Note: the PDK is modified. The flow below ran on ASAP7 with modified .lib files, in which the cells' delays, pin capacitances and power were randomly rescaled. The results are therefore not those of the original ASAP7. The other PDK files (.lef, .gds, wire RC) are unchanged.

File: src/rtl/vga_timing_pkg.sv
// Shared VGA raster timing defaults and types for the timing generator and its consumers.
package vga_timing_pkg;
  localparam int DEF_H_VISIBLE = 640;
  localparam int DEF_H_FRONT   = 16;
  localparam int DEF_H_SYNC    = 96;
  localparam int DEF_H_BACK    = 48;
  localparam int DEF_V_VISIBLE = 480;
  localparam int DEF_V_FRONT   = 10;
  localparam int DEF_V_SYNC    = 2;
  localparam int DEF_V_BACK    = 33;
  localparam int H_TOTAL = DEF_H_VISIBLE + DEF_H_FRONT + DEF_H_SYNC + DEF_H_BACK;
  localparam int V_TOTAL = DEF_V_VISIBLE + DEF_V_FRONT + DEF_V_SYNC + DEF_V_BACK;

  typedef logic [9:0] coord_t;

  typedef struct packed {
    logic hs;
    logic vs;
    logic blank;
  } vga_sync_t;
endpackage

File: src/rtl/vga_timing_gen_if.sv
// Raster timing bundle from the timing generator to the pixel-drawing stage.
interface vga_timing_if;
  import vga_timing_pkg::*;

  coord_t     DrawX;
  coord_t     DrawY;
  logic       blank;
  logic       hs;
  logic       vs;
  logic       hs_d;
  logic       vs_d;
  logic       frame_start;
  logic [7:0] frame_count;

  modport master (output DrawX, DrawY, blank, hs, vs, hs_d, vs_d, frame_start, frame_count);
  modport slave  (input  DrawX, DrawY, blank, hs, vs, hs_d, vs_d, frame_start, frame_count);
endinterface

File: src/rtl/vga_sync_delay.sv
// Resettable DEPTH-stage shift register used to line sync (or blank) up with a pipelined RGB path.
module vga_sync_delay #(
  parameter int               DEPTH   = 2,
  parameter int               WIDTH   = 1,
  parameter logic [WIDTH-1:0] RST_VAL = '0
) (
  input  logic             clk,
  input  logic             rst,
  input  logic [WIDTH-1:0] d,
  output logic [WIDTH-1:0] q
);
  if (DEPTH == 0) begin : g_pass
    logic unused_ctl;
    assign unused_ctl = &{1'b0, clk, rst};
    assign q = d;
  end else begin : g_shift
    logic [DEPTH-1:0][WIDTH-1:0] sr;
    always_ff @(posedge clk) begin
      if (rst) begin
        sr <= {DEPTH{RST_VAL}};
      end else begin
        sr[0] <= d;
        for (int i = 1; i < DEPTH; i++) sr[i] <= sr[i-1];
      end
    end
    assign q = sr[DEPTH-1];
  end
endmodule

File: src/rtl/vga_timing_gen.sv
// VGA raster counter: registered coordinates, syncs, blank and frame markers, all in phase,
// plus sync copies delayed to match the downstream drawing pipeline.
module vga_timing_gen
  import vga_timing_pkg::*;
#(
  parameter int H_VISIBLE  = DEF_H_VISIBLE,
  parameter int H_FRONT    = DEF_H_FRONT,
  parameter int H_SYNC     = DEF_H_SYNC,
  parameter int H_BACK     = DEF_H_BACK,
  parameter int V_VISIBLE  = DEF_V_VISIBLE,
  parameter int V_FRONT    = DEF_V_FRONT,
  parameter int V_SYNC     = DEF_V_SYNC,
  parameter int V_BACK     = DEF_V_BACK,
  parameter int PIPE_DELAY = 2
) (
  input  logic         vga_clk,
  input  logic         reset,
  vga_timing_if.master vga
);
  localparam int     HT     = H_VISIBLE + H_FRONT + H_SYNC + H_BACK;
  localparam int     VT     = V_VISIBLE + V_FRONT + V_SYNC + V_BACK;
  localparam int     HS_BEG = H_VISIBLE + H_FRONT;
  localparam int     HS_END = HS_BEG + H_SYNC;
  localparam int     VS_BEG = V_VISIBLE + V_FRONT;
  localparam int     VS_END = VS_BEG + V_SYNC;
  localparam coord_t H_LAST = coord_t'(HT - 1);
  localparam coord_t V_LAST = coord_t'(VT - 1);

  if (HT > 1024 || VT > 1024) begin : g_bad_total
    $error("vga_timing_gen: horizontal and vertical totals must not exceed 1024");
  end
  if (PIPE_DELAY < 0 || PIPE_DELAY > 7) begin : g_bad_delay
    $error("vga_timing_gen: PIPE_DELAY must be in 0..7");
  end

  coord_t     hc, vc, hc_n, vc_n;
  vga_sync_t  sync, sync_n;
  logic       fs;
  logic [7:0] fc;
  logic [1:0] sync_d;

  // Decode from the next counter values so registered syncs land on the same edge as DrawX/DrawY.
  always_comb begin
    hc_n = hc + coord_t'(1);
    vc_n = vc;
    if (hc == H_LAST) begin
      hc_n = '0;
      vc_n = (vc == V_LAST) ? '0 : vc + coord_t'(1);
    end
    sync_n.hs    = !(int'(hc_n) >= HS_BEG && int'(hc_n) < HS_END);
    sync_n.vs    = !(int'(vc_n) >= VS_BEG && int'(vc_n) < VS_END);
    sync_n.blank = (int'(hc_n) < H_VISIBLE) && (int'(vc_n) < V_VISIBLE);
  end

  // Reset parks on the last pixel so the first free-running edge starts frame 1 at (0,0).
  always_ff @(posedge vga_clk) begin
    if (reset) begin
      hc   <= H_LAST;
      vc   <= V_LAST;
      sync <= '{hs: 1'b1, vs: 1'b1, blank: 1'b0};
      fs   <= 1'b0;
      fc   <= '0;
    end else begin
      hc   <= hc_n;
      vc   <= vc_n;
      sync <= sync_n;
      fs   <= (hc_n == '0) && (vc_n == '0);
      if ((hc_n == '0) && (vc_n == '0)) fc <= fc + 8'd1;
    end
  end

  vga_sync_delay #(
    .DEPTH  (PIPE_DELAY),
    .WIDTH  (2),
    .RST_VAL(2'b11)
  ) u_sync_dly (
    .clk(vga_clk),
    .rst(reset),
    .d  ({sync.hs, sync.vs}),
    .q  (sync_d)
  );

  assign vga.DrawX       = hc;
  assign vga.DrawY       = vc;
  assign vga.blank       = sync.blank;
  assign vga.hs          = sync.hs;
  assign vga.vs          = sync.vs;
  assign vga.hs_d        = sync_d[1];
  assign vga.vs_d        = sync_d[0];
  assign vga.frame_start = fs;
  assign vga.frame_count = fc;
endmodule

File: src/flat_wrapper.sv
// flat-port wrapper written by rule: the top's interface ports become plain ports
module vga_timing_gen_flat import vga_timing_pkg::*;
#(
  parameter int H_VISIBLE  = DEF_H_VISIBLE,
  parameter int H_FRONT    = DEF_H_FRONT,
  parameter int H_SYNC     = DEF_H_SYNC,
  parameter int H_BACK     = DEF_H_BACK,
  parameter int V_VISIBLE  = DEF_V_VISIBLE,
  parameter int V_FRONT    = DEF_V_FRONT,
  parameter int V_SYNC     = DEF_V_SYNC,
  parameter int V_BACK     = DEF_V_BACK,
  parameter int PIPE_DELAY = 2
)
  (vga_clk, reset, vga_DrawX, vga_DrawY, vga_blank, vga_hs, vga_vs, vga_hs_d, vga_vs_d, vga_frame_start, vga_frame_count);
  vga_timing_if vga_i ();
  input  logic vga_clk;
  input  logic reset;
  output wire logic [$bits(vga_i.DrawX)-1:0] vga_DrawX;
  output wire logic [$bits(vga_i.DrawY)-1:0] vga_DrawY;
  output wire logic [$bits(vga_i.blank)-1:0] vga_blank;
  output wire logic [$bits(vga_i.hs)-1:0] vga_hs;
  output wire logic [$bits(vga_i.vs)-1:0] vga_vs;
  output wire logic [$bits(vga_i.hs_d)-1:0] vga_hs_d;
  output wire logic [$bits(vga_i.vs_d)-1:0] vga_vs_d;
  output wire logic [$bits(vga_i.frame_start)-1:0] vga_frame_start;
  output wire logic [$bits(vga_i.frame_count)-1:0] vga_frame_count;
  assign vga_DrawX = vga_i.DrawX;
  assign vga_DrawY = vga_i.DrawY;
  assign vga_blank = vga_i.blank;
  assign vga_hs = vga_i.hs;
  assign vga_vs = vga_i.vs;
  assign vga_hs_d = vga_i.hs_d;
  assign vga_vs_d = vga_i.vs_d;
  assign vga_frame_start = vga_i.frame_start;
  assign vga_frame_count = vga_i.frame_count;
  vga_timing_gen #(.H_VISIBLE(H_VISIBLE), .H_FRONT(H_FRONT), .H_SYNC(H_SYNC), .H_BACK(H_BACK), .V_VISIBLE(V_VISIBLE), .V_FRONT(V_FRONT), .V_SYNC(V_SYNC), .V_BACK(V_BACK), .PIPE_DELAY(PIPE_DELAY)) u_core (.vga_clk(vga_clk), .reset(reset), .vga(vga_i));
endmodule
File: config.mk
export PLATFORM = asap7
export DESIGN_NAME = vga_timing_gen_flat
export DESIGN_NICKNAME = d
export VERILOG_FILES = /design/src/rtl/vga_timing_pkg.sv /design/src/rtl/vga_timing_gen_if.sv /design/src/rtl/vga_sync_delay.sv /design/src/rtl/vga_timing_gen.sv /design/src/flat_wrapper.sv
export SDC_FILE = /design/constraint.sdc
export NUM_CORES = 1
export LEC_CHECK = 0
export CAP_MARGIN = 20
export CORE_UTILIZATION = 52
export CORNER = TC
export CTS_CLUSTER_DIAMETER = 40
export DETAILED_ROUTE_END_ITERATION = 8
export DONT_BUFFER_PORTS = 1
export PLACE_DENSITY = 0.7
export SLEW_MARGIN = 20
export SYNTH_ARGS = -nofsm -noshare
export SYNTH_HDL_FRONTEND = slang
export SYNTH_HIERARCHICAL = 1
export SYNTH_MINIMUM_KEEP_SIZE = 0
export SYNTH_SLANG_ARGS = --single-unit
export TC_NLDM_LIB_FILES = /design/modified/asap7sc7p5t_AO_RVT_TT_nldm_211120.lib /design/modified/asap7sc7p5t_INVBUF_RVT_TT_nldm_220122.lib /design/modified/asap7sc7p5t_OA_RVT_TT_nldm_211120.lib /design/modified/asap7sc7p5t_SIMPLE_RVT_TT_nldm_211120.lib /design/modified/asap7sc7p5t_SEQ_RVT_TT_nldm_220123.lib
export TNS_END_PERCENT = 100
File: constraint.sdc
# times in ps, capacitances in fF
create_clock -name vga_clk -period 340 [get_ports vga_clk]
set_input_delay 34 -clock vga_clk [delete_from_list [all_inputs] [get_ports vga_clk]]
set_output_delay 34 -clock vga_clk [all_outputs]
set_load 1 [all_outputs]
File: asap7_excerpts/config.mk
# Excerpt of asap7/config.mk
# The design's config.mk overrides what is set with ?=.
export DONT_USE_CELLS          = *x1p*_ASAP7* *xp*_ASAP7*
export DONT_USE_CELLS          += SDF* ICG*
export IO_PLACER_H             ?= M4
export IO_PLACER_V             ?= M5
export PLACE_DENSITY ?= 0.60
export MIN_ROUTING_LAYER       ?= M2
export MIN_CLK_ROUTING_LAYER   ?= M4
export MAX_ROUTING_LAYER       ?= M7
File: asap7_excerpts/tech.lef
# Excerpt of asap7/lef/asap7_tech_1x_201209.lef
LAYER M2
  TYPE ROUTING ;
  DIRECTION HORIZONTAL ;
  WIDTH 0.018 ;
  PITCH 0.045 0.036 ;
END M2
LAYER M3
  TYPE ROUTING ;
  DIRECTION VERTICAL ;
  PITCH 0.036 ;
  WIDTH 0.018 ;
END M3
LAYER M4
  TYPE ROUTING ;
  DIRECTION HORIZONTAL ;
  PITCH 0.048 ;
  WIDTH 0.024 ;
END M4
LAYER M5
  TYPE ROUTING ;
  DIRECTION VERTICAL ;
  PITCH 0.048 ;
  WIDTH 0.024 ;
END M5
LAYER M6
  TYPE ROUTING ;
  DIRECTION HORIZONTAL ;
  PITCH 0.064 ;
  WIDTH 0.032 ;
END M6
LAYER M7
  TYPE ROUTING ;
  DIRECTION VERTICAL ;
  PITCH 0.064 ;
  WIDTH 0.032 ;
  TYPE ROUTING ;
  DIRECTION VERTICAL ;
END M7
# Excerpt of asap7/lef/asap7sc7p5t_28_R_1x_220121a.lef
SITE asap7sc7p5t
  CLASS CORE ;
  SIZE 0.054 BY 0.270 ;
END asap7sc7p5t
File: asap7_excerpts/setRC.tcl
# Excerpt of asap7/setRC.tcl
# Resistance in kohm and capacitance in fF, per um of wire. Final timing uses extracted values instead.
set_layer_rc -layer M2 -resistance 4.62311E-02 -capacitance 1.84542E-01
set_layer_rc -layer M3 -resistance 3.63251E-02 -capacitance 1.53955E-01
set_layer_rc -layer M4 -resistance 2.03083E-02 -capacitance 1.89434E-01
set_layer_rc -layer M5 -resistance 1.93005E-02 -capacitance 1.71593E-01
set_layer_rc -layer M6 -resistance 1.18619E-02 -capacitance 1.76146E-01
set_layer_rc -layer M7 -resistance 1.25311E-02 -capacitance 1.47030E-01
set_wire_rc -signal -resistance 3.23151E-02 -capacitance 1.73323E-01
set_wire_rc -clock -resistance 5.13971E-02 -capacitance 1.44549E-01
File: asap7_excerpts/modified/cells.lib
/* modified .lib: these are not the original PDK's values */
/* Excerpt of the modified library that the flow read. Cells: for some kinds of gate, the type with
   the most total area after synthesis (run 1). It also covers part of the worst setup path after
   synthesis (run 1). Some of that path's arcs have their delay table, with only the index points
   near the path's slews and loads. Where several tables fit an arc's edges, the slowest sets its
   delay; tables that set no delay on this path are left out. Further tables are examples, with
   their first few index points only. All files have the units and conditions of the first.
   Everything else is left out. */
/* /design/modified/asap7sc7p5t_AO_RVT_TT_nldm_211120.lib (modified) */
library (asap7sc7p5t_AO_RVT_TT_nldm_211120) {
  delay_model : table_lookup;
  capacitive_load_unit (1,ff);
  leakage_power_unit : "1pW";
  time_unit : "1ps";
  voltage_unit : "1V";
  nom_voltage : 0.7;
  lu_table_template (delay_template_7x7_x1) {
    variable_1 : input_net_transition;
    variable_2 : total_output_net_capacitance;
  }
  power_lut_template (power_template_7x7_x1) {
    variable_1 : input_transition_time;
    variable_2 : total_output_net_capacitance;
  }
  cell (AO21x1_ASAP7_75t_R) {
    area : 0.08748;
    leakage_power () {
      value : 155.306;
    }
    pin (Y) {
      direction : output;
      function : "(A1 * A2) + (B)";
      max_capacitance : 46.08;
      internal_power () {
        related_pin : "B";
        when : "(!A1 * !A2)";
        rise_power (power_template_7x7_x1) {
          index_1 ("5, 10");
          index_2 ("0.72, 1.44");
          values ( \
            "0.0646861, 0.0672806", \
            "0.0620237, 0.0644717" \
          );
        }
      }
    }
    pin (A1) {
      direction : input;
      capacitance : 0.556025;
      rise_capacitance : 0.556025;
      fall_capacitance : 0.547479;
    }
    pin (A2) {
      direction : input;
      capacitance : 0.57002;
      rise_capacitance : 0.57002;
      fall_capacitance : 0.56961;
    }
    pin (B) {
      direction : input;
      capacitance : 0.570737;
      rise_capacitance : 0.56451;
      fall_capacitance : 0.570737;
    }
  }
  cell (AOI211x1_ASAP7_75t_R) {
    area : 0.17496;
    pin (Y) {
      direction : output;
      function : "(!A1 * !B * !C) + (!A2 * !B * !C)";
      max_capacitance : 46.08;
      timing () {
        related_pin : "C";
        timing_sense : negative_unate;
        timing_type : combinational;
        when : "(!A1 * A2 * !B)";
        cell_rise (delay_template_7x7_x1) {
          index_1 ("20, 40");
          index_2 ("0.72, 1.44");
          values ( \
            "11.9677, 15.1238", \
            "15.0311, 19.1175" \
          );
        }
      }
    }
    pin (A1) {
      direction : input;
      capacitance : 0.821352;
      rise_capacitance : 0.813361;
      fall_capacitance : 0.821352;
    }
    pin (A2) {
      direction : input;
      capacitance : 0.905058;
      rise_capacitance : 0.889274;
      fall_capacitance : 0.905058;
    }
    pin (B) {
      direction : input;
      capacitance : 0.880672;
      rise_capacitance : 0.866963;
      fall_capacitance : 0.880672;
    }
    pin (C) {
      direction : input;
      capacitance : 0.96419;
      rise_capacitance : 0.96419;
      fall_capacitance : 0.96351;
    }
  }
}
/* /design/modified/asap7sc7p5t_INVBUF_RVT_TT_nldm_220122.lib (modified) */
library (asap7sc7p5t_INVBUF_RVT_TT_nldm_211120) {
  lu_table_template (delay_template_7x7_x1) {
    variable_1 : input_net_transition;
    variable_2 : total_output_net_capacitance;
  }
  power_lut_template (power_template_7x7_x1) {
    variable_1 : input_transition_time;
    variable_2 : total_output_net_capacitance;
  }
  cell (BUFx2_ASAP7_75t_R) {
    area : 0.0729;
    leakage_power () {
      value : 148.704;
    }
    pin (Y) {
      direction : output;
      function : "A";
      max_capacitance : 92.16;
      timing () {
        related_pin : "A";
        timing_sense : positive_unate;
        timing_type : combinational;
        cell_rise (delay_template_7x7_x1) {
          index_1 ("5, 10, 20");
          index_2 ("1.44, 2.88, 5.76, 11.52");
          values ( \
            "14.2255, 17.0106, 22.0294, 31.6379", \
            "15.7187, 18.4453, 23.5561, 33.1074", \
            "18.4324, 21.1775, 26.1741, 35.7231" \
          );
        }
      }
    }
    pin (A) {
      direction : input;
      capacitance : 0.411395;
      rise_capacitance : 0.411395;
      fall_capacitance : 0.411357;
    }
  }
  cell (INVx1_ASAP7_75t_R) {
    area : 0.04374;
    leakage_power () {
      value : 111.526;
    }
    pin (Y) {
      direction : output;
      function : "!A";
      max_capacitance : 46.08;
      timing () {
        related_pin : "A";
        timing_sense : negative_unate;
        timing_type : combinational;
        cell_rise (delay_template_7x7_x1) {
          index_1 ("5, 10");
          index_2 ("0.72, 1.44");
          values ( \
            "5.80201, 8.26665", \
            "7.30746, 9.75736" \
          );
        }
      }
      internal_power () {
        related_pin : "A";
        rise_power (power_template_7x7_x1) {
          index_1 ("5, 10, 20");
          index_2 ("0.72, 1.44, 2.88");
          values ( \
            "0.0717298, 0.0736066, 0.0748745", \
            "0.0685798, 0.0703504, 0.0708926", \
            "0.0674753, 0.0685946, 0.0708195" \
          );
        }
      }
    }
    pin (A) {
      direction : input;
      capacitance : 0.477345;
      rise_capacitance : 0.477345;
      fall_capacitance : 0.477128;
    }
  }
}
/* /design/modified/asap7sc7p5t_OA_RVT_TT_nldm_211120.lib (modified) */
library (asap7sc7p5t_OA_RVT_TT_nldm_211120) {
  lu_table_template (delay_template_7x7_x1) {
    variable_1 : input_net_transition;
    variable_2 : total_output_net_capacitance;
  }
  cell (OA211x2_ASAP7_75t_R) {
    area : 0.11664;
    pin (Y) {
      direction : output;
      function : "(A1 * B * C) + (A2 * B * C)";
      max_capacitance : 92.16;
      timing () {
        related_pin : "A2";
        timing_sense : positive_unate;
        timing_type : combinational;
        cell_rise (delay_template_7x7_x1) {
          index_1 ("5, 10, 20");
          index_2 ("1.44, 2.88");
          values ( \
            "22.802, 26.4764", \
            "23.9798, 27.6624", \
            "26.6916, 30.402" \
          );
        }
      }
    }
    pin (A1) {
      direction : input;
      capacitance : 0.439283;
      rise_capacitance : 0.434811;
      fall_capacitance : 0.439283;
    }
    pin (A2) {
      direction : input;
      capacitance : 0.465217;
      rise_capacitance : 0.464986;
      fall_capacitance : 0.465217;
    }
    pin (B) {
      direction : input;
      capacitance : 0.354431;
      rise_capacitance : 0.354431;
      fall_capacitance : 0.348794;
    }
    pin (C) {
      direction : input;
      capacitance : 0.364009;
      rise_capacitance : 0.364009;
      fall_capacitance : 0.35627;
    }
  }
  cell (OA21x2_ASAP7_75t_R) {
    area : 0.10206;
    leakage_power () {
      value : 305.854;
    }
    pin (Y) {
      direction : output;
      function : "(A1 * B) + (A2 * B)";
      max_capacitance : 92.16;
    }
    pin (A1) {
      direction : input;
      capacitance : 0.499216;
      rise_capacitance : 0.49243;
      fall_capacitance : 0.499216;
    }
    pin (A2) {
      direction : input;
      capacitance : 0.526402;
      rise_capacitance : 0.525532;
      fall_capacitance : 0.526402;
    }
    pin (B) {
      direction : input;
      capacitance : 0.515389;
      rise_capacitance : 0.515389;
      fall_capacitance : 0.5086;
    }
  }
}
/* /design/modified/asap7sc7p5t_SIMPLE_RVT_TT_nldm_211120.lib (modified) */
library (asap7sc7p5t_SIMPLE_RVT_TT_nldm_211120) {
  lu_table_template (delay_template_7x7_x1) {
    variable_1 : input_net_transition;
    variable_2 : total_output_net_capacitance;
  }
  cell (AND3x1_ASAP7_75t_R) {
    area : 0.08748;
    pin (Y) {
      direction : output;
      function : "(A * B * C)";
      max_capacitance : 46.08;
      timing () {
        related_pin : "A";
        timing_sense : positive_unate;
        timing_type : combinational;
        cell_rise (delay_template_7x7_x1) {
          index_1 ("20, 40");
          index_2 ("0.72, 1.44");
          values ( \
            "24.5012, 27.9976", \
            "29.0817, 32.6831" \
          );
        }
      }
    }
    pin (A) {
      direction : input;
      capacitance : 0.477702;
      rise_capacitance : 0.477173;
      fall_capacitance : 0.477702;
    }
    pin (B) {
      direction : input;
      capacitance : 0.447942;
      rise_capacitance : 0.447942;
      fall_capacitance : 0.438292;
    }
    pin (C) {
      direction : input;
      capacitance : 0.447355;
      rise_capacitance : 0.447355;
      fall_capacitance : 0.436814;
    }
  }
  cell (AND5x1_ASAP7_75t_R) {
    area : 0.11664;
    leakage_power () {
      value : 82.2591;
    }
    pin (Y) {
      direction : output;
      function : "(A * B * C * D * E)";
      max_capacitance : 368.64;
    }
    pin (A) {
      direction : input;
      capacitance : 0.417518;
      rise_capacitance : 0.41597;
      fall_capacitance : 0.417518;
    }
    pin (B) {
      direction : input;
      capacitance : 0.378806;
      rise_capacitance : 0.378806;
      fall_capacitance : 0.370154;
    }
    pin (C) {
      direction : input;
      capacitance : 0.378055;
      rise_capacitance : 0.378055;
      fall_capacitance : 0.368458;
    }
    pin (D) {
      direction : input;
      capacitance : 0.37922;
      rise_capacitance : 0.37922;
      fall_capacitance : 0.368766;
    }
    pin (E) {
      direction : input;
      capacitance : 0.409069;
      rise_capacitance : 0.409069;
      fall_capacitance : 0.397803;
    }
  }
  cell (NAND2x1_ASAP7_75t_R) {
    area : 0.08748;
    leakage_power () {
      value : 181.559;
    }
    pin (Y) {
      direction : output;
      function : "(!A) + (!B)";
      max_capacitance : 46.08;
      timing () {
        related_pin : "A";
        timing_sense : negative_unate;
        timing_type : combinational;
        cell_rise (delay_template_7x7_x1) {
          index_1 ("5, 10");
          index_2 ("0.72, 1.44, 2.88");
          values ( \
            "7.67905, 9.87256, 14.1509", \
            "8.94845, 11.214, 15.478" \
          );
        }
      }
    }
    pin (A) {
      direction : input;
      capacitance : 0.792146;
      rise_capacitance : 0.792146;
      fall_capacitance : 0.763177;
    }
    pin (B) {
      direction : input;
      capacitance : 0.792265;
      rise_capacitance : 0.791074;
      fall_capacitance : 0.792265;
    }
  }
  cell (NOR2x1_ASAP7_75t_R) {
    area : 0.08748;
    leakage_power () {
      value : 86.1659;
    }
    pin (Y) {
      direction : output;
      function : "(!A * !B)";
      max_capacitance : 46.08;
      timing () {
        related_pin : "A";
        timing_sense : negative_unate;
        timing_type : combinational;
        cell_rise (delay_template_7x7_x1) {
          index_1 ("5, 10, 20");
          index_2 ("0.72, 1.44");
          values ( \
            "6.55228, 8.53302", \
            "7.6138, 9.61018", \
            "9.2992, 11.5207" \
          );
        }
      }
    }
    pin (A) {
      direction : input;
      capacitance : 1.0314;
      rise_capacitance : 0.992655;
      fall_capacitance : 1.0314;
    }
    pin (B) {
      direction : input;
      capacitance : 1.0477;
      rise_capacitance : 1.0477;
      fall_capacitance : 1.04515;
    }
  }
  cell (OR2x2_ASAP7_75t_R) {
    area : 0.08748;
    leakage_power () {
      value : 250.811;
    }
    pin (Y) {
      direction : output;
      function : "(A) + (B)";
      max_capacitance : 92.16;
    }
    pin (A) {
      direction : input;
      capacitance : 0.380038;
      rise_capacitance : 0.371594;
      fall_capacitance : 0.380038;
    }
    pin (B) {
      direction : input;
      capacitance : 0.390573;
      rise_capacitance : 0.390573;
      fall_capacitance : 0.389669;
    }
  }
  cell (OR5x1_ASAP7_75t_R) {
    area : 0.11664;
    pin (Y) {
      direction : output;
      function : "(A) + (B) + (C) + (D) + (E)";
      max_capacitance : 46.08;
      timing () {
        related_pin : "D";
        timing_sense : positive_unate;
        timing_type : combinational;
        cell_fall (delay_template_7x7_x1) {
          index_1 ("10, 20");
          index_2 ("1.44, 2.88, 5.76");
          values ( \
            "43.3179, 49.5562, 59.7695", \
            "45.0404, 51.3003, 61.4982" \
          );
        }
      }
    }
    pin (A) {
      direction : input;
      capacitance : 0.387496;
      rise_capacitance : 0.387496;
      fall_capacitance : 0.386473;
    }
    pin (B) {
      direction : input;
      capacitance : 0.35225;
      rise_capacitance : 0.343617;
      fall_capacitance : 0.35225;
    }
    pin (C) {
      direction : input;
      capacitance : 0.351004;
      rise_capacitance : 0.342124;
      fall_capacitance : 0.351004;
    }
    pin (D) {
      direction : input;
      capacitance : 0.351477;
      rise_capacitance : 0.342781;
      fall_capacitance : 0.351477;
    }
    pin (E) {
      direction : input;
      capacitance : 0.379458;
      rise_capacitance : 0.370132;
      fall_capacitance : 0.379458;
    }
  }
  cell (XNOR2x1_ASAP7_75t_R) {
    area : 0.17496;
    pin (Y) {
      direction : output;
      function : "(A * B) + (!A * !B)";
      max_capacitance : 46.08;
      timing () {
        related_pin : "B";
        timing_sense : positive_unate;
        timing_type : combinational;
        when : "A";
        cell_fall (delay_template_7x7_x1) {
          index_1 ("20, 40");
          index_2 ("0.72, 1.44, 2.88");
          values ( \
            "23.3769, 25.8742, 30.4544", \
            "29.3507, 31.8941, 36.5683" \
          );
        }
      }
    }
    pin (A) {
      direction : input;
      capacitance : 1.54995;
      rise_capacitance : 1.51609;
      fall_capacitance : 1.54995;
    }
    pin (B) {
      direction : input;
      capacitance : 1.54668;
      rise_capacitance : 1.53555;
      fall_capacitance : 1.54668;
    }
  }
  cell (XNOR2x2_ASAP7_75t_R) {
    area : 0.16038;
    leakage_power () {
      value : 380.825;
    }
    pin (Y) {
      direction : output;
      function : "(A * B) + (!A * !B)";
      max_capacitance : 92.16;
    }
    pin (A) {
      direction : input;
      capacitance : 0.992108;
      rise_capacitance : 0.987761;
      fall_capacitance : 0.992108;
    }
    pin (B) {
      direction : input;
      capacitance : 0.959155;
      rise_capacitance : 0.959155;
      fall_capacitance : 0.852485;
    }
  }
}
/* /design/modified/asap7sc7p5t_SEQ_RVT_TT_nldm_220123.lib (modified) */
library (asap7sc7p5t_SEQ_RVT_TT_nldm_220123) {
  lu_table_template (delay_template_7x7) {
    variable_1 : input_net_transition;
    variable_2 : total_output_net_capacitance;
  }
  power_lut_template (passive_power_template_7x1) {
    variable_1 : input_transition_time;
  }
  cell (DFFHQNx1_ASAP7_75t_R) {
    area : 0.2916;
    leakage_power () {
      value : 225.142;
    }
    pin (QN) {
      direction : output;
      function : "IQN";
      max_capacitance : 46.08;
      timing () {
        related_pin : "CLK";
        timing_sense : non_unate;
        timing_type : rising_edge;
        cell_fall (delay_template_7x7) {
          index_1 ("5, 10");
          index_2 ("1.44, 2.88");
          values ( \
            "54.1731, 63.071", \
            "56.0322, 64.9309" \
          );
        }
      }
    }
    pin (CLK) {
      direction : input;
      capacitance : 0.427262;
      rise_capacitance : 0.42702;
      fall_capacitance : 0.427262;
      internal_power () {
        when : "(!D * !QN)";
        fall_power (passive_power_template_7x1) {
          index_1 ("5, 10, 20");
          values ( \
            "0.327087, 0.325131, 0.321768" \
          );
        }
      }
    }
    pin (D) {
      direction : input;
      capacitance : 0.50294;
      rise_capacitance : 0.50294;
      fall_capacitance : 0.500135;
    }
    ff (IQN,IQNN) {
      clocked_on : "CLK";
      next_state : "!D";
    }
  }
}
# results with the modified .lib
## Word-level counts from Yosys, hierarchy flattened

Index checks and enable logic that the tools add are counted.
Widths: inputs -> output; s select.

- Eq/ne operators: 2
- Reductions and logical operators: 8
- $lt $le $gt $ge: 6
- Add/sub/neg operators: 3
- Mux-type cells: 3

Operators with widths:

| cell | count |
|---|---|
| $mux 10 | 3 |
| $add 10x1->10 const B | 2 |
| $eq 10x10->1 const B | 2 |
| $logic_not 10->1 | 2 |
| $lt 10x10->1 const B | 2 |
| $lt 10x9->1 const B | 2 |
| $ge 10x10->1 const B | 1 |
| $ge 10x9->1 const B | 1 |
| $add 8x1->8 const B | 1 |
| $logic_and 1x1->1 | 4 |
| $logic_not 1->1 | 2 |

- Flip-flop bits (word level): 36
- Output and inout bits: 34

## Logic depth before layout (Yosys ltp)

Gate-level depths: netlist (run 1).

- Depth after elaboration: 6
- Gate-level depth with buffers: 11
- Depth with buffers taken out: 7

## Hierarchy

Netlist (run 1), hierarchy kept.

Modules (own cells, without submodules):

| module | cells an instance | area each (sq um) | instances | seq. area each (sq um) |
|---|---|---|---|---|
| vga_timing_gen | 253 | 30.195 | 1 | 9.331 |
| vga_sync_delay | 15 | 2.085 | 1 | 1.166 |

## Worst setup path before layout (run 1)

Ideal clock, no wire load.

- Path kind: register to register
- From: register u_core.hc[4] (netlist: u_core/vga.DrawX[4])
- To: register u_core.fc[5] (netlist: u_core/vga.frame_count[5])
- Period minus slack after synthesis: 328.5 ps
- Cell stages (with the launch flop): 10
- Setup slack: 11.5 ps
- Arrival time: 315.3 ps
- Cells stage by stage: DFFHQNx1 -> OR5x1 -> OR3x1 -> OR5x1 -> XNOR2x1 -> AOI211x1 -> BUFx2 -> AND3x1 -> OA211x2 -> BUFx2

- Word-level cells in the longest chain between the ends: 4
- Elaborated cells on any way between the ends: 7
- Those cells by class: add/sub: 1; eq/ne: 1; mux: 2; reduce/logical: 3

RTL lines:

| what | line | text |
|---|---|---|
| start, declared | vga_timing_gen.sv:36 | `coord_t hc, vc, hc_n, vc_n;` |
| start signal, assigned | vga_timing_gen.sv:64 | `hc <= hc_n;` |
| $add 10x1->10 / $eq 10x10->1 (equally long branches) | vga_timing_gen.sv:44, vga_timing_gen.sv:46 |  |
| $mux 10 | vga_timing_gen.sv:46 | `if (hc == H_LAST) begin` |
| $logic_not 10->1 | vga_timing_gen.sv:68 | `if ((hc_n == '0) && (vc_n == '0)) fc <= fc + 8'd1;` |
| $logic_and 1x1->1 * | vga_timing_gen.sv:68 |  |
| end signal, assigned | vga_timing_gen.sv:68 |  |
| end, declared | vga_timing_gen.sv:39 | `logic [7:0] fc;` |

Every way passes the cells marked *; elsewhere a longest branch is shown, timed or not.
A chain may end at the register's enable or synchronous reset.

## Final worst setup path (run 1)

- From: register u_core.hc[2] (netlist: u_core/vga.DrawX[2])
- To: register u_core.fc[7] (netlist: u_core/vga.frame_count[7])

The elaborated chain is that of the path after synthesis.

## Cells and area after synthesis (run 1), for the excerpt's cell types

Instances and area:

| library cell | count | area of all instances (sq um) |
|---|---|---|
| DFFHQNx1 | 36 | 10.498 |
| AO21x1 | 24 | 2.100 |
| INVx1 | 38 | 1.662 |
| BUFx2 | 20 | 1.458 |
| NAND2x1 | 14 | 1.225 |
| NOR2x1 | 14 | 1.225 |
| OR2x2 | 14 | 1.225 |
| AND5x1 | 10 | 1.166 |
| OR5x1 | 10 | 1.166 |
| AOI211x1 | 6 | 1.050 |
| AND3x1 | 11 | 0.962 |
| XNOR2x2 | 6 | 0.962 |
| OA21x2 | 4 | 0.408 |
| OA211x2 | 3 | 0.350 |
| XNOR2x1 | 1 | 0.175 |
| types not in the excerpt (13) | 57 | 6.648 |
| total | 268 | 32.280 |

## Cell delays on the worst setup path before layout (run 1)

Ideal clock, no wire load.

- Path kind: register to register
- Clock arrival at the launching flip-flop: 0.0 ps

Arcs:

| library cell | pins | transitions | input slew (ps) | load (fF) | arc delay (ps) | arrival at the output (ps) |
|---|---|---|---|---|---|---|
| DFFHQNx1 | CLK->QN | rise->fall | 0.0 | 2.52 | 59.0 | 59.0 |
| OR5x1 | E->Y | fall->fall | 34.7 | 2.28 | 51.2 | 110.2 |
| OR3x1 | A->Y | fall->fall | 23.7 | 0.84 | 26.9 | 137.1 |
| OR5x1 | D->Y | fall->fall | 11.1 | 2.89 | 49.8 | 186.8 |
| XNOR2x1 | B->Y | fall->fall | 27.2 | 2.25 | 30.6 | 217.5 |
| AOI211x1 | C->Y | fall->rise | 22.6 | 0.86 | 13.0 | 230.5 |
| BUFx2 | A->Y | rise->rise | 17.1 | 5.85 | 25.5 | 256.0 |
| AND3x1 | A->Y | rise->rise | 24.3 | 0.46 | 24.2 | 280.3 |
| OA211x2 | A2->Y | rise->rise | 10.3 | 0.41 | 21.4 | 301.7 |
| BUFx2 | A->Y | rise->rise | 8.8 | 0.50 | 13.6 | 315.3 |

- Arrival time: 315.3 ps
- Data required time: 326.8 ps
- Setup slack: 11.5 ps

# results with the modified .lib
==> results of run 1 <==
-- power breakdown --
part | leakage (µW) | switching, µW | internal [µW]
clock network | 0.000892 | 40.2 | 18.5
logic | 0.0310 | 80.2 | 49.8
registers | 0.00770 | 4.95 | 79.6
total | 0.0396 | 125 | 148
-- routing by layer --
metal | wire, µm | share of wire, % | vias to the layer above | track usage [%]
M1 | - | - | 914 | -
M2 | 242 | 40 | 1249 | 18.5
M3 | 285 | 47 | 135 | 14.8
M4 | 63 | 10 | 25 | 2.77
M5 | 19 | 3.1 | 0 | 2.28
M6 | 0 | 0 | 0 | 0
M7 | 0 | 0 | - | 0
-- placed cells by master (no fill, tap or decap), types with 2 or more instances in the layout --
master,count
INVx1,38
DFFHQNx1,36
AO21x1,24
BUFx3,19
OR2x2,14
NOR2x1,14
NAND2x1,14
OR3x1,11
AND3x1,11
OR5x1,10
AND2x2,10
AND5x1,10
BUFx2,6
NAND3x1,6
OR4x1,6
XNOR2x2,6
AND4x1,6
AOI211x1,6
OA21x2,4
OA211x2,3
NOR3x1,2
AO31x2,2
OAI21x1,2
AO221x1,2
AO211x2,2
-- critical path: stages (launching register included) --
cell and delay (ps):
DFFHQNx1 65, OR5x1 45, BUFx3 25, NOR3x1 12
BUFx3 23, AO31x2 20, OA21x2 30, AND5x1 43
AND5x1 40, AO21x1 13
-- registers in the layout, summed over array words and instances, names as in the netlist --
name                          count
u_core/u_sync_dly/q               2
u_core/vga.frame_count            8
u_core/vga.DrawX                 10
u_core/vga.DrawY                 10
u_core/vga.frame_start            1
u_core/vga.blank                  1
u_core/u_sync_dly/g_shift.sr      2
u_core/vga.hs                     1
u_core/vga.vs                     1
-- area by class of cell --
cell class | count | share of cell area, %
clock buffer | 6 | 1.37
multi-input combinational | 167 | 52.6
tap | 56 | 4.79
timing repair buffer | 20 | 5.09
inverter | 38 | 4.88
clock inverter | 2 | 0.470
sequential | 36 | 30.8
-- worst max-delay path by stage --
stage | slack [ps] | to | startpoint
finish | 10 | u_core/vga.frame_count[7] | u_core/vga.DrawX[2]
global placement | 20 | u_core/vga.frame_count[6] | u_core/vga.DrawX[2]
floorplan | 12 | u_core/vga.frame_count[5] | u_core/vga.DrawX[4]
global route | 0.1 | u_core/vga.frame_count[7] | u_core/vga.DrawX[2]
detailed placement | 18 | u_core/vga.frame_count[6] | u_core/vga.DrawX[2]
CTS | 14 | u_core/vga.frame_count[7] | u_core/vga.DrawX[2]
-- cells by family (layout without fill, tap and decap cells) --
family / count (synthesis) / after routing
AO/OA/AOI/OAI: 46 / 46
AND/OR/NAND/NOR: 114 / 114
XOR/XNOR: 7 / 7
buffers and inverters: 65 / 66
flip-flops: 36 / 36
-- through the flow --
step / hold WS (ps) / setup WS, ps / instances / utilization, % / total power [µW]
4_1_cts: 5.77 / 13.8 / 325 / 57.6 / 273
6_report: 6.95 / 9.85 / 325 / 57.6 / 273
5_1_grt: 4.10 / 0.144 / 325 / 57.6 / 285
3_5_place_dp: 30.8 / 17.6 / 316 / 56.4 / 215
3_3_place_gp: 31.2 / 20.2 / 316 / 56.4 / 214
2_1_floorplan: 33.4 / 11.5 / 268 / - / 197
==> impl_metrics.toml, run 1 <==
[run_status]
run_status = "completed"

[clocking]
cts_root_buf = "BUFx2"
h-tree-depth = 2
cts_setup_buffers = 0
cts_buffers = 5
cts_buffer_depth = 2
worstSkewPairLatency_ps = 41
cts_tree = "built"
clkTransAtPathRegs_ps = 28
cts_resized = 0
ctsHoldBuffers = 1
cts.sinks = 36

[hold_path]
hold_depth = 1
hold_path_end = "u_core/vga.hs"
hold_path.class = "in2reg"
min-delay-start = "reset"

[grt]
gr-total-overflow = 0
grt_pass1_wl_um = 998
grt_pass1_vias = 2163
grt_usage_pct = 7.85
grt_max_degree = 21

[route]
vias_per_cell = 7.15
drt_pass1_iterations = 2
ant_nets = 0
routedWlPerCell_um = 1.88
wl_um = 610
vias = 2323
drt_iter0_drc = 36
route.detailed.drc = 0

[worst_setup_path]
critPathMaxFanout = 11
r2r-end = "u_core/vga.frame_count[7]"
critPathKind = "reg2reg"
cp-start-kind = "flip-flop"
r2r_start = "u_core/vga.DrawX[2]"
cp.arrival_ps = 360
rr_worst_depth = 9
reg2reg_slack_ps = 10
worstPathRequired_ps = 370
cp-end-kind = "flip-flop"

[placed_design]
dpl.hpwl_um = 465
place_congestion = 0.543
place.port_buffers = 0
placed_cell_area_um2 = 33.4

[die]
die-width_um = 9.88
io_pins = 36
die-area_um2 = 97.6
core-area_um2 = 59.2
start_util_pct = 54.5
die_y_um = 9.88
std_cell_rows = 28

[synth]
synthesis.area_um2 = 32.3
synth_fp_nets = 270
synthSimpleGateAreaFrac_pct = 35.0
synth_fa_ha_area_share_pct = 0
yosysSeqAreaShare_pct = 32.5
synth_compound_area_share_pct = 17.0
synth-warning-count = 34
synth_xor_area_share_pct = 3.52
syn_inst = 268
ys.flop_type = "DFFHQNx1"
synth-seq-cells = 36
synth_comb_area_leader = "simple AND/OR/NAND/NOR gates"
syn_avg_cell_area_um2 = 0.120
yosys.area.top_type = "DFFHQNx1"
ys_types = 28
yosysMostFrequentCell = "INVx1"
ys_top_cells_by_area = "DFFHQNx1 33%, AO21x1 6.5%, INVx1 5.1%"
synthArstFlopShare_pct = 0
netlist_top_cells_count = "38 x INVx1, 36 x DFFHQNx1, 24 x AO21x1"
synth_top_area_share_pct = 32.5

[sta]
drv_slew = 0
finalHoldViolations = 0
final.setup_skew_ps = 3.50
worst_pin_slew_ps = 97.8
rsz0062_at_grt = "no"
period_needed_ps = 330
fmax_mhz = 3030
fin_tns_setup_ps = 0
setup_viol = 0
slew_headroom_pct = 69.4
finalCritPeriodShare_pct = 97.1

[final_layout]
seq_area_um2 = 10.5
fin_area_um2 = 34.1
antenna_cells = 0
drive_gt1_share_pct = 25.7
nets = 270
area_growth_syn_to_layout_pct = 5.60
multi_input_area_um2 = 17.9
nFillCells = 330

[pwr]
irDropWorstVdd_v = 0.00206
p_per_area_nw_per_um2 = 8010
power_leakage_uw = 0.0396

[flow_run]
cap_viol_max_count = 0
(Power assumes the default switching activity.)
==> run 2: changes to the inputs <==
--- a/config.mk
+++ b/config.mk
@@ -11,7 +11,7 @@
 export CTS_CLUSTER_DIAMETER = 40
 export DETAILED_ROUTE_END_ITERATION = 8
 export DONT_BUFFER_PORTS = 1
-export PLACE_DENSITY = 0.7
+export PLACE_DENSITY_LB_ADDON = 0.08
 export SLEW_MARGIN = 20
 export SYNTH_ARGS = -nofsm -noshare
 export SYNTH_HDL_FRONTEND = slang
# results with the modified .lib
==> run 2 against run 1 <==
Compared with the run above:
- final cell count is 1.8% higher
- flip-flop and latch count unchanged
- utilization grew 0.99 points
- critical path type unchanged
==> impl_metrics.toml, run 2 (synthesized netlist as in run 1, its figures left out) <==
[route]
vias_per_cell = 7.06
wl_um = 621
ant_nets = 0
drt_iter0_drc = 52
vias = 2338
route.detailed.drc = 0
drt_pass1_iterations = 4
routedWlPerCell_um = 1.88

[sta]
setup_viol = 0
drv_slew = 0
worst_pin_slew_ps = 106
fin_tns_setup_ps = 0
fmax_mhz = 3040
slew_headroom_pct = 66.8
finalCritPeriodShare_pct = 96.7
final.setup_skew_ps = 4.06
finalHoldViolations = 0
period_needed_ps = 329
rsz0062_at_grt = "no"

[grt]
grt_pass1_vias = 2073
grt_pass1_wl_um = 996
grt.busiest_layer = "M2"
use_m4_pct = 3.14
grt_usage_pct = 7.93
m3_usage_pct = 14.4
grt_max_degree = 21
m2_usage_pct = 19.0
gr-total-overflow = 0

[placed_design]
place_congestion = 0.570
place.port_buffers = 0
dp_cells = 322
dpl.hpwl_um = 476

[worst_setup_path]
critPathMaxFanout = 10
critPathKind = "reg2reg"
cp-end-kind = "flip-flop"
cp.arrival_ps = 359
cp-start-kind = "flip-flop"
worstPathRequired_ps = 370

[clocking]
clkTransAtPathRegs_ps = 30
cts_tree = "built"
cts_resized = 0
cts.sinks = 36
cts_buffers = 5
cts_root_buf = "BUFx2"
cts_buffer_depth = 2
worstSkewPairLatency_ps = 42
h-tree-depth = 2

[final_layout]
nets = 276
antenna_cells = 0
mostFrequentLayoutCell = "INVx1"
final_cell_mix = "38 x INVx1, 36 x DFFHQNx1, 24 x BUFx3, 24 x AO21x1"
multi_input_area_um2 = 17.9
stdcell_count = 331
drive_gt1_share_pct = 27.3
seq_area_um2 = 10.5
area_growth_syn_to_layout_pct = 7.41
nFillCells = 345

[pwr]
p_per_area_nw_per_um2 = 7970
power_leakage_uw = 0.0412
irDropWorstVdd_v = 0.00181

[run_status]
run_status = "completed"

[flow_run]
cap_viol_max_count = 0

[die]
core-area_um2 = 59.2
start_util_pct = 54.5
io_pins = 36
die-area_um2 = 97.6
std_cell_rows = 28
die-width_um = 9.88
die_y_um = 9.88

[hold_path]
hold_path.class = "in2reg"
[run 2: power breakdown]
part	switching [µW]	internal [µW]	total, µW
clock network	43.3	15.3	58.6
logic	80.7	52.7	133
registers	4.64	79.5	84.2
[run 2: worst paths after layout]
check                                  start                   endpoint  slack (ps)  cells past startpoint
min reg2reg  u_core/u_sync_dly/g_shift.sr[0]     u_core/u_sync_dly/q[0]          44                      1
max                      u_core/vga.DrawX[4]  u_core/vga.frame_count[6]          11                      9
max reg2reg              u_core/vga.DrawX[4]  u_core/vga.frame_count[6]          11                      9
min                                    reset              u_core/vga.hs           5                      1
[run 2: cell type report]
type / count / share of cell area [%]
multi-input cells: 167 / 51.7
flip-flops and latches: 36 / 30.3
repair buffers: 26 / 6.69
inverters: 38 / 4.79
well taps: 56 / 4.71
clock buffers: 5 / 1.05
clock inverters: 3 / 0.757
[run 2: what timing repair did]
| action | 4_1_cts | 5_1_grt |
|---|---|---|
| setup buffers | 0 | 0 |
| hold buffers | 1 | 0 |
| endpoints found under the hold margin | 20 | 0 |
[run 2: per-stage QoR]
| stage | cell area (µm²) | util (%) | power, µW | setup slack [ps] | hold slack, ps |
|---|---|---|---|---|---|
| 3_5_place_dp | 34.0 | 57.4 | 218 | 18.2 | 30.8 |
| 5_1_grt | 34.7 | 58.6 | 289 | 1.98 | 1.65 |
| 6_report | 34.7 | 58.6 | 276 | 11.4 | 4.53 |
| 3_3_place_gp | 34.0 | 57.4 | 218 | 24.2 | 30.6 |
| 2_1_floorplan | 32.3 | - | 197 | 11.5 | 33.4 |
| 4_1_cts | 34.7 | 58.6 | 277 | 12.6 | 3.71 |
[run 2: critical path, stage by stage (launching register included)]
cell and delay, ps:
DFFHQNx1 60, OR5x1 47, OR3x1 27, BUFx3 21
OR4x1 42, AO21x1 22, AOI211x1 22, BUFx3 23
AND5x1 37, AO21x1 12
[run 2: layer usage]
metal	part of all wire [%]	routed length, µm
M2	40	249
M3	45	279
M4	12	72
M5	3.2	20
M6	0	0
M7	0	0
==> run 3: changes to the inputs <==
--- a/config.mk
+++ b/config.mk
@@ -5,6 +5,7 @@
 export SDC_FILE = /design/constraint.sdc
 export NUM_CORES = 1
 export LEC_CHECK = 0
+export ABC_AREA = 1
 export CAP_MARGIN = 20
 export CORE_UTILIZATION = 52
 export CORNER = TC
# results with the modified .lib
==> run 3 against run 2 <==
Compared with the run above:
- routed wire length is 3.7% higher
- fmax is 10% higher
- clock-buffer cell count stayed put
- non-clock buffer count is 23 lower
- flip-flop and latch count stayed put
- critical path type unchanged
- largest cell class unchanged
==> impl_metrics.toml, run 3 <==
[flow_run]
cap_viol_max_count = 0

[final_layout]
mostFrequentLayoutCell = "NAND2x1"
nFillCells = 420
fin_area_um2 = 40.3
final_cell_mix = "62 x NAND2x1, 58 x NOR2x1, 52 x INVx1"
area_growth_syn_to_layout_pct = 4.07
drive_gt1_share_pct = 16.6
antenna_cells = 0
nets = 332

[clocking]
cts_buffer_depth = 2
cts_root_buf = "BUFx2"
cts_buffers = 5
clkTransAtPathRegs_ps = 31
h-tree-depth = 2
cts.sinks = 36
cts_tree = "built"
cts_setup_buffers = 0
worstSkewPairLatency_ps = 42

[worst_setup_path]
path_buf_inv = 1
critical-path-max-stage-delay_ps = 77
r2r_start = "u_core/vga.DrawX[4]"
reg2reg_slack_ps = 42
cp_top_family = "simple AND/OR/NAND/NOR gates"
cp-start-kind = "flip-flop"
cp-end-kind = "flip-flop"
crit_chain = "INVx2 > NAND3x2 > NOR2x2 > NAND3x1 > NAND2x1 > NAND2x2 > NOR2x2 > NAND3x2 > NAND2x1 > AOI21x1"
cp_slowest_cell = "DFFHQNx1"
r2r-end = "u_core/vga.frame_count[1]"
worstPathRequired_ps = 367
rr_worst_depth = 10
critPathMaxFanout = 18
cp.arrival_ps = 325
critPathKind = "reg2reg"

[route]
vias = 2336
wl_um = 644
ant_nets = 0
route.detailed.drc = 0
drt_pass1_iterations = 3
vias_per_cell = 5.94
drt_iter0_drc = 24
routedWlPerCell_um = 1.64

[synth]
synth_fa_ha_area_share_pct = 0
synthArstFlopShare_pct = 0
synthSimpleGateAreaFrac_pct = 47.1
synth_compound_area_share_pct = 12.0
synth_comb_area_leader = "simple AND/OR/NAND/NOR gates"
syn_inst = 333
netlist_top_cells_count = "62 x NAND2x1, 58 x NOR2x1, 52 x INVx1"
yosys.area.top_type = "DFFHQNx1"
synth-seq-cells = 36
syn_avg_cell_area_um2 = 0.116
synth_top_area_share_pct = 27.1
synth_fp_nets = 335
synth-warning-count = 34
synth_xor_area_share_pct = 3.31
ys_top_cells_by_area = "DFFHQNx1 27%, NAND2x1 14%, NOR2x1 13%"
synthesis.area_um2 = 38.7
yosysSeqAreaShare_pct = 27.1
ys.flop_type = "DFFHQNx1"
yosysMostFrequentCell = "NAND2x1"
ys_types = 26

[grt]
grt_usage_pct = 7.38
grt_max_degree = 22
grt_pass1_vias = 2216
grt_pass1_wl_mm = 1.05
gr-total-overflow = 0

[pwr]
p_int_uw = 127
power.total_uw = 290
clkPwrFrac_pct = 20.1
power_leakage_uw = 0.0479
combPwrFrac_pct = 49.5
p_per_area_nw_per_um2 = 7190
p_switching_uw = 163
irDropWorstVdd_v = 0.00200
switching_share_pct = 56.1
seqPwrFrac_pct = 30.5

[sta]
rsz0062_at_grt = "no"
fin_tns_setup_ps = 0
period_needed_ps = 298
fmax_mhz = 3350
layout_setup_ws_ps = 41.7
finalHoldViolations = 0
slew_headroom_pct = 66.3
drv_slew = 0
worst_pin_slew_ps = 108
setup_viol = 0
finalCritPeriodShare_pct = 87.7
final.setup_skew_ps = 4.70

[placed_design]
place_congestion = 0.533
dpl.hpwl_um = 511
pre_cts_slack_ps = 50.5
place.port_buffers = 0
placed_cell_area_um2 = 39.6

[die]
core-area_um2 = 71.9
io_pins = 36
die-width_um = 10.6
start_util_pct = 53.9
die_y_um = 10.6
std_cell_rows = 31
die-area_um2 = 113

[run_status]
run_status = "completed"

[hold_path]
hold_depth = 2
hold_path_end = "u_core/vga.DrawX[0]"
min-delay-start = "reset"
hold_path.class = "in2reg"
==> run 3: cell types whose count changed after synthesis, moves of 8 or more <==
| cell | change |
|---|---|
| AO21x1 | -18 |
| NAND3x1 | +13 |
| OR3x1 | -10 |
| NOR2x2 | +8 |
| NAND2x1 | +48 |
| AND5x1 | -10 |
| OR5x1 | -10 |
| INVx1 | +14 |
| AOI21x1 | +25 |
| BUFx2 | -12 |
| NAND2x2 | +12 |
| OR2x2 | -14 |
| NOR2x1 | +44 |
| XOR2x2 | +8 |
==> run 3: cell type report <==
class	count	area, µm²	share of cell area, %
Clock inverter	3	0.262	0.651
Timing Repair Buffer	3	0.248	0.615
Tap cell	62	1.81	4.49
Sequential cell	36	10.5	26.0
Clock buffer	5	0.365	0.904
Multi-Input combinational cell	222	24.2	60.0
Inverter	62	2.95	7.31
==> run 3: how the worst max path moves through the flow <==
stage / slack, ps / end / start / depth (start not counted)
6_report: 42 / u_core/vga.frame_count[1] / u_core/vga.DrawX[4] / 10
2_1_floorplan: 81 / u_core/vga.frame_count[0] / u_core/vga.DrawX[0] / 12
5_1_grt: 30 / u_core/vga.frame_count[1] / u_core/vga.DrawX[5] / 11
3_3_place_gp: 53 / u_core/vga.frame_count[5] / u_core/vga.DrawX[5] / 11
4_1_cts: 46 / u_core/vga.frame_count[1] / u_core/vga.DrawX[5] / 11
3_5_place_dp: 50 / u_core/vga.frame_count[7] / u_core/vga.DrawX[5] / 11
==> run 3: metal layers <==
| layer | GRT usage, % | wire length, µm | up-vias |
|---|---|---|---|
| M1 | - | - | 988 |
| M4 | 2.50 | 43 | 25 |
| M5 | 1.62 | 21 | 0 |
| M3 | 15.0 | 312 | 71 |
| M6 | 0 | 0 | 0 |
| M7 | 0 | 0 | - |
| M2 | 16.6 | 266 | 1252 |
==> run 3: through the flow <==
stage,hold slack [ps],utilization (%),cells
floorplan,32.8,-,333
finish,5.21,56.1,393
global placement,31.5,55.1,384
global route,4.88,56.1,393
detailed placement,31.4,55.1,384
CTS,4.31,56.1,393
==> run 3: cell families (layout without fill, tap and decap cells) <==
group                     Yosys count  in the layout
DFF                                36             36
and+or+nand+nor                   173            173
buffers and inverters              75             73
xor gates and xnor gates            8              8
AOI/OAI and AO/OA                  41             41
==> run 3: repair_timing <==
| action | CTS | global route |
|---|---|---|
| hold endpoints to repair | 24 | 0 |
| resized for setup | 0 | 0 |
| hold buffers | 1 | 0 |
==> run 3: power groups by stage <==
stage	clock network (µW)	registers (µW)	logic, µW
CTS	59.7	88.3	145
global placement	0	91.3	142
floorplan	0	87.0	135
global route	63.0	89.0	152
finish	58.1	88.2	143
detailed placement	0	91.5	142
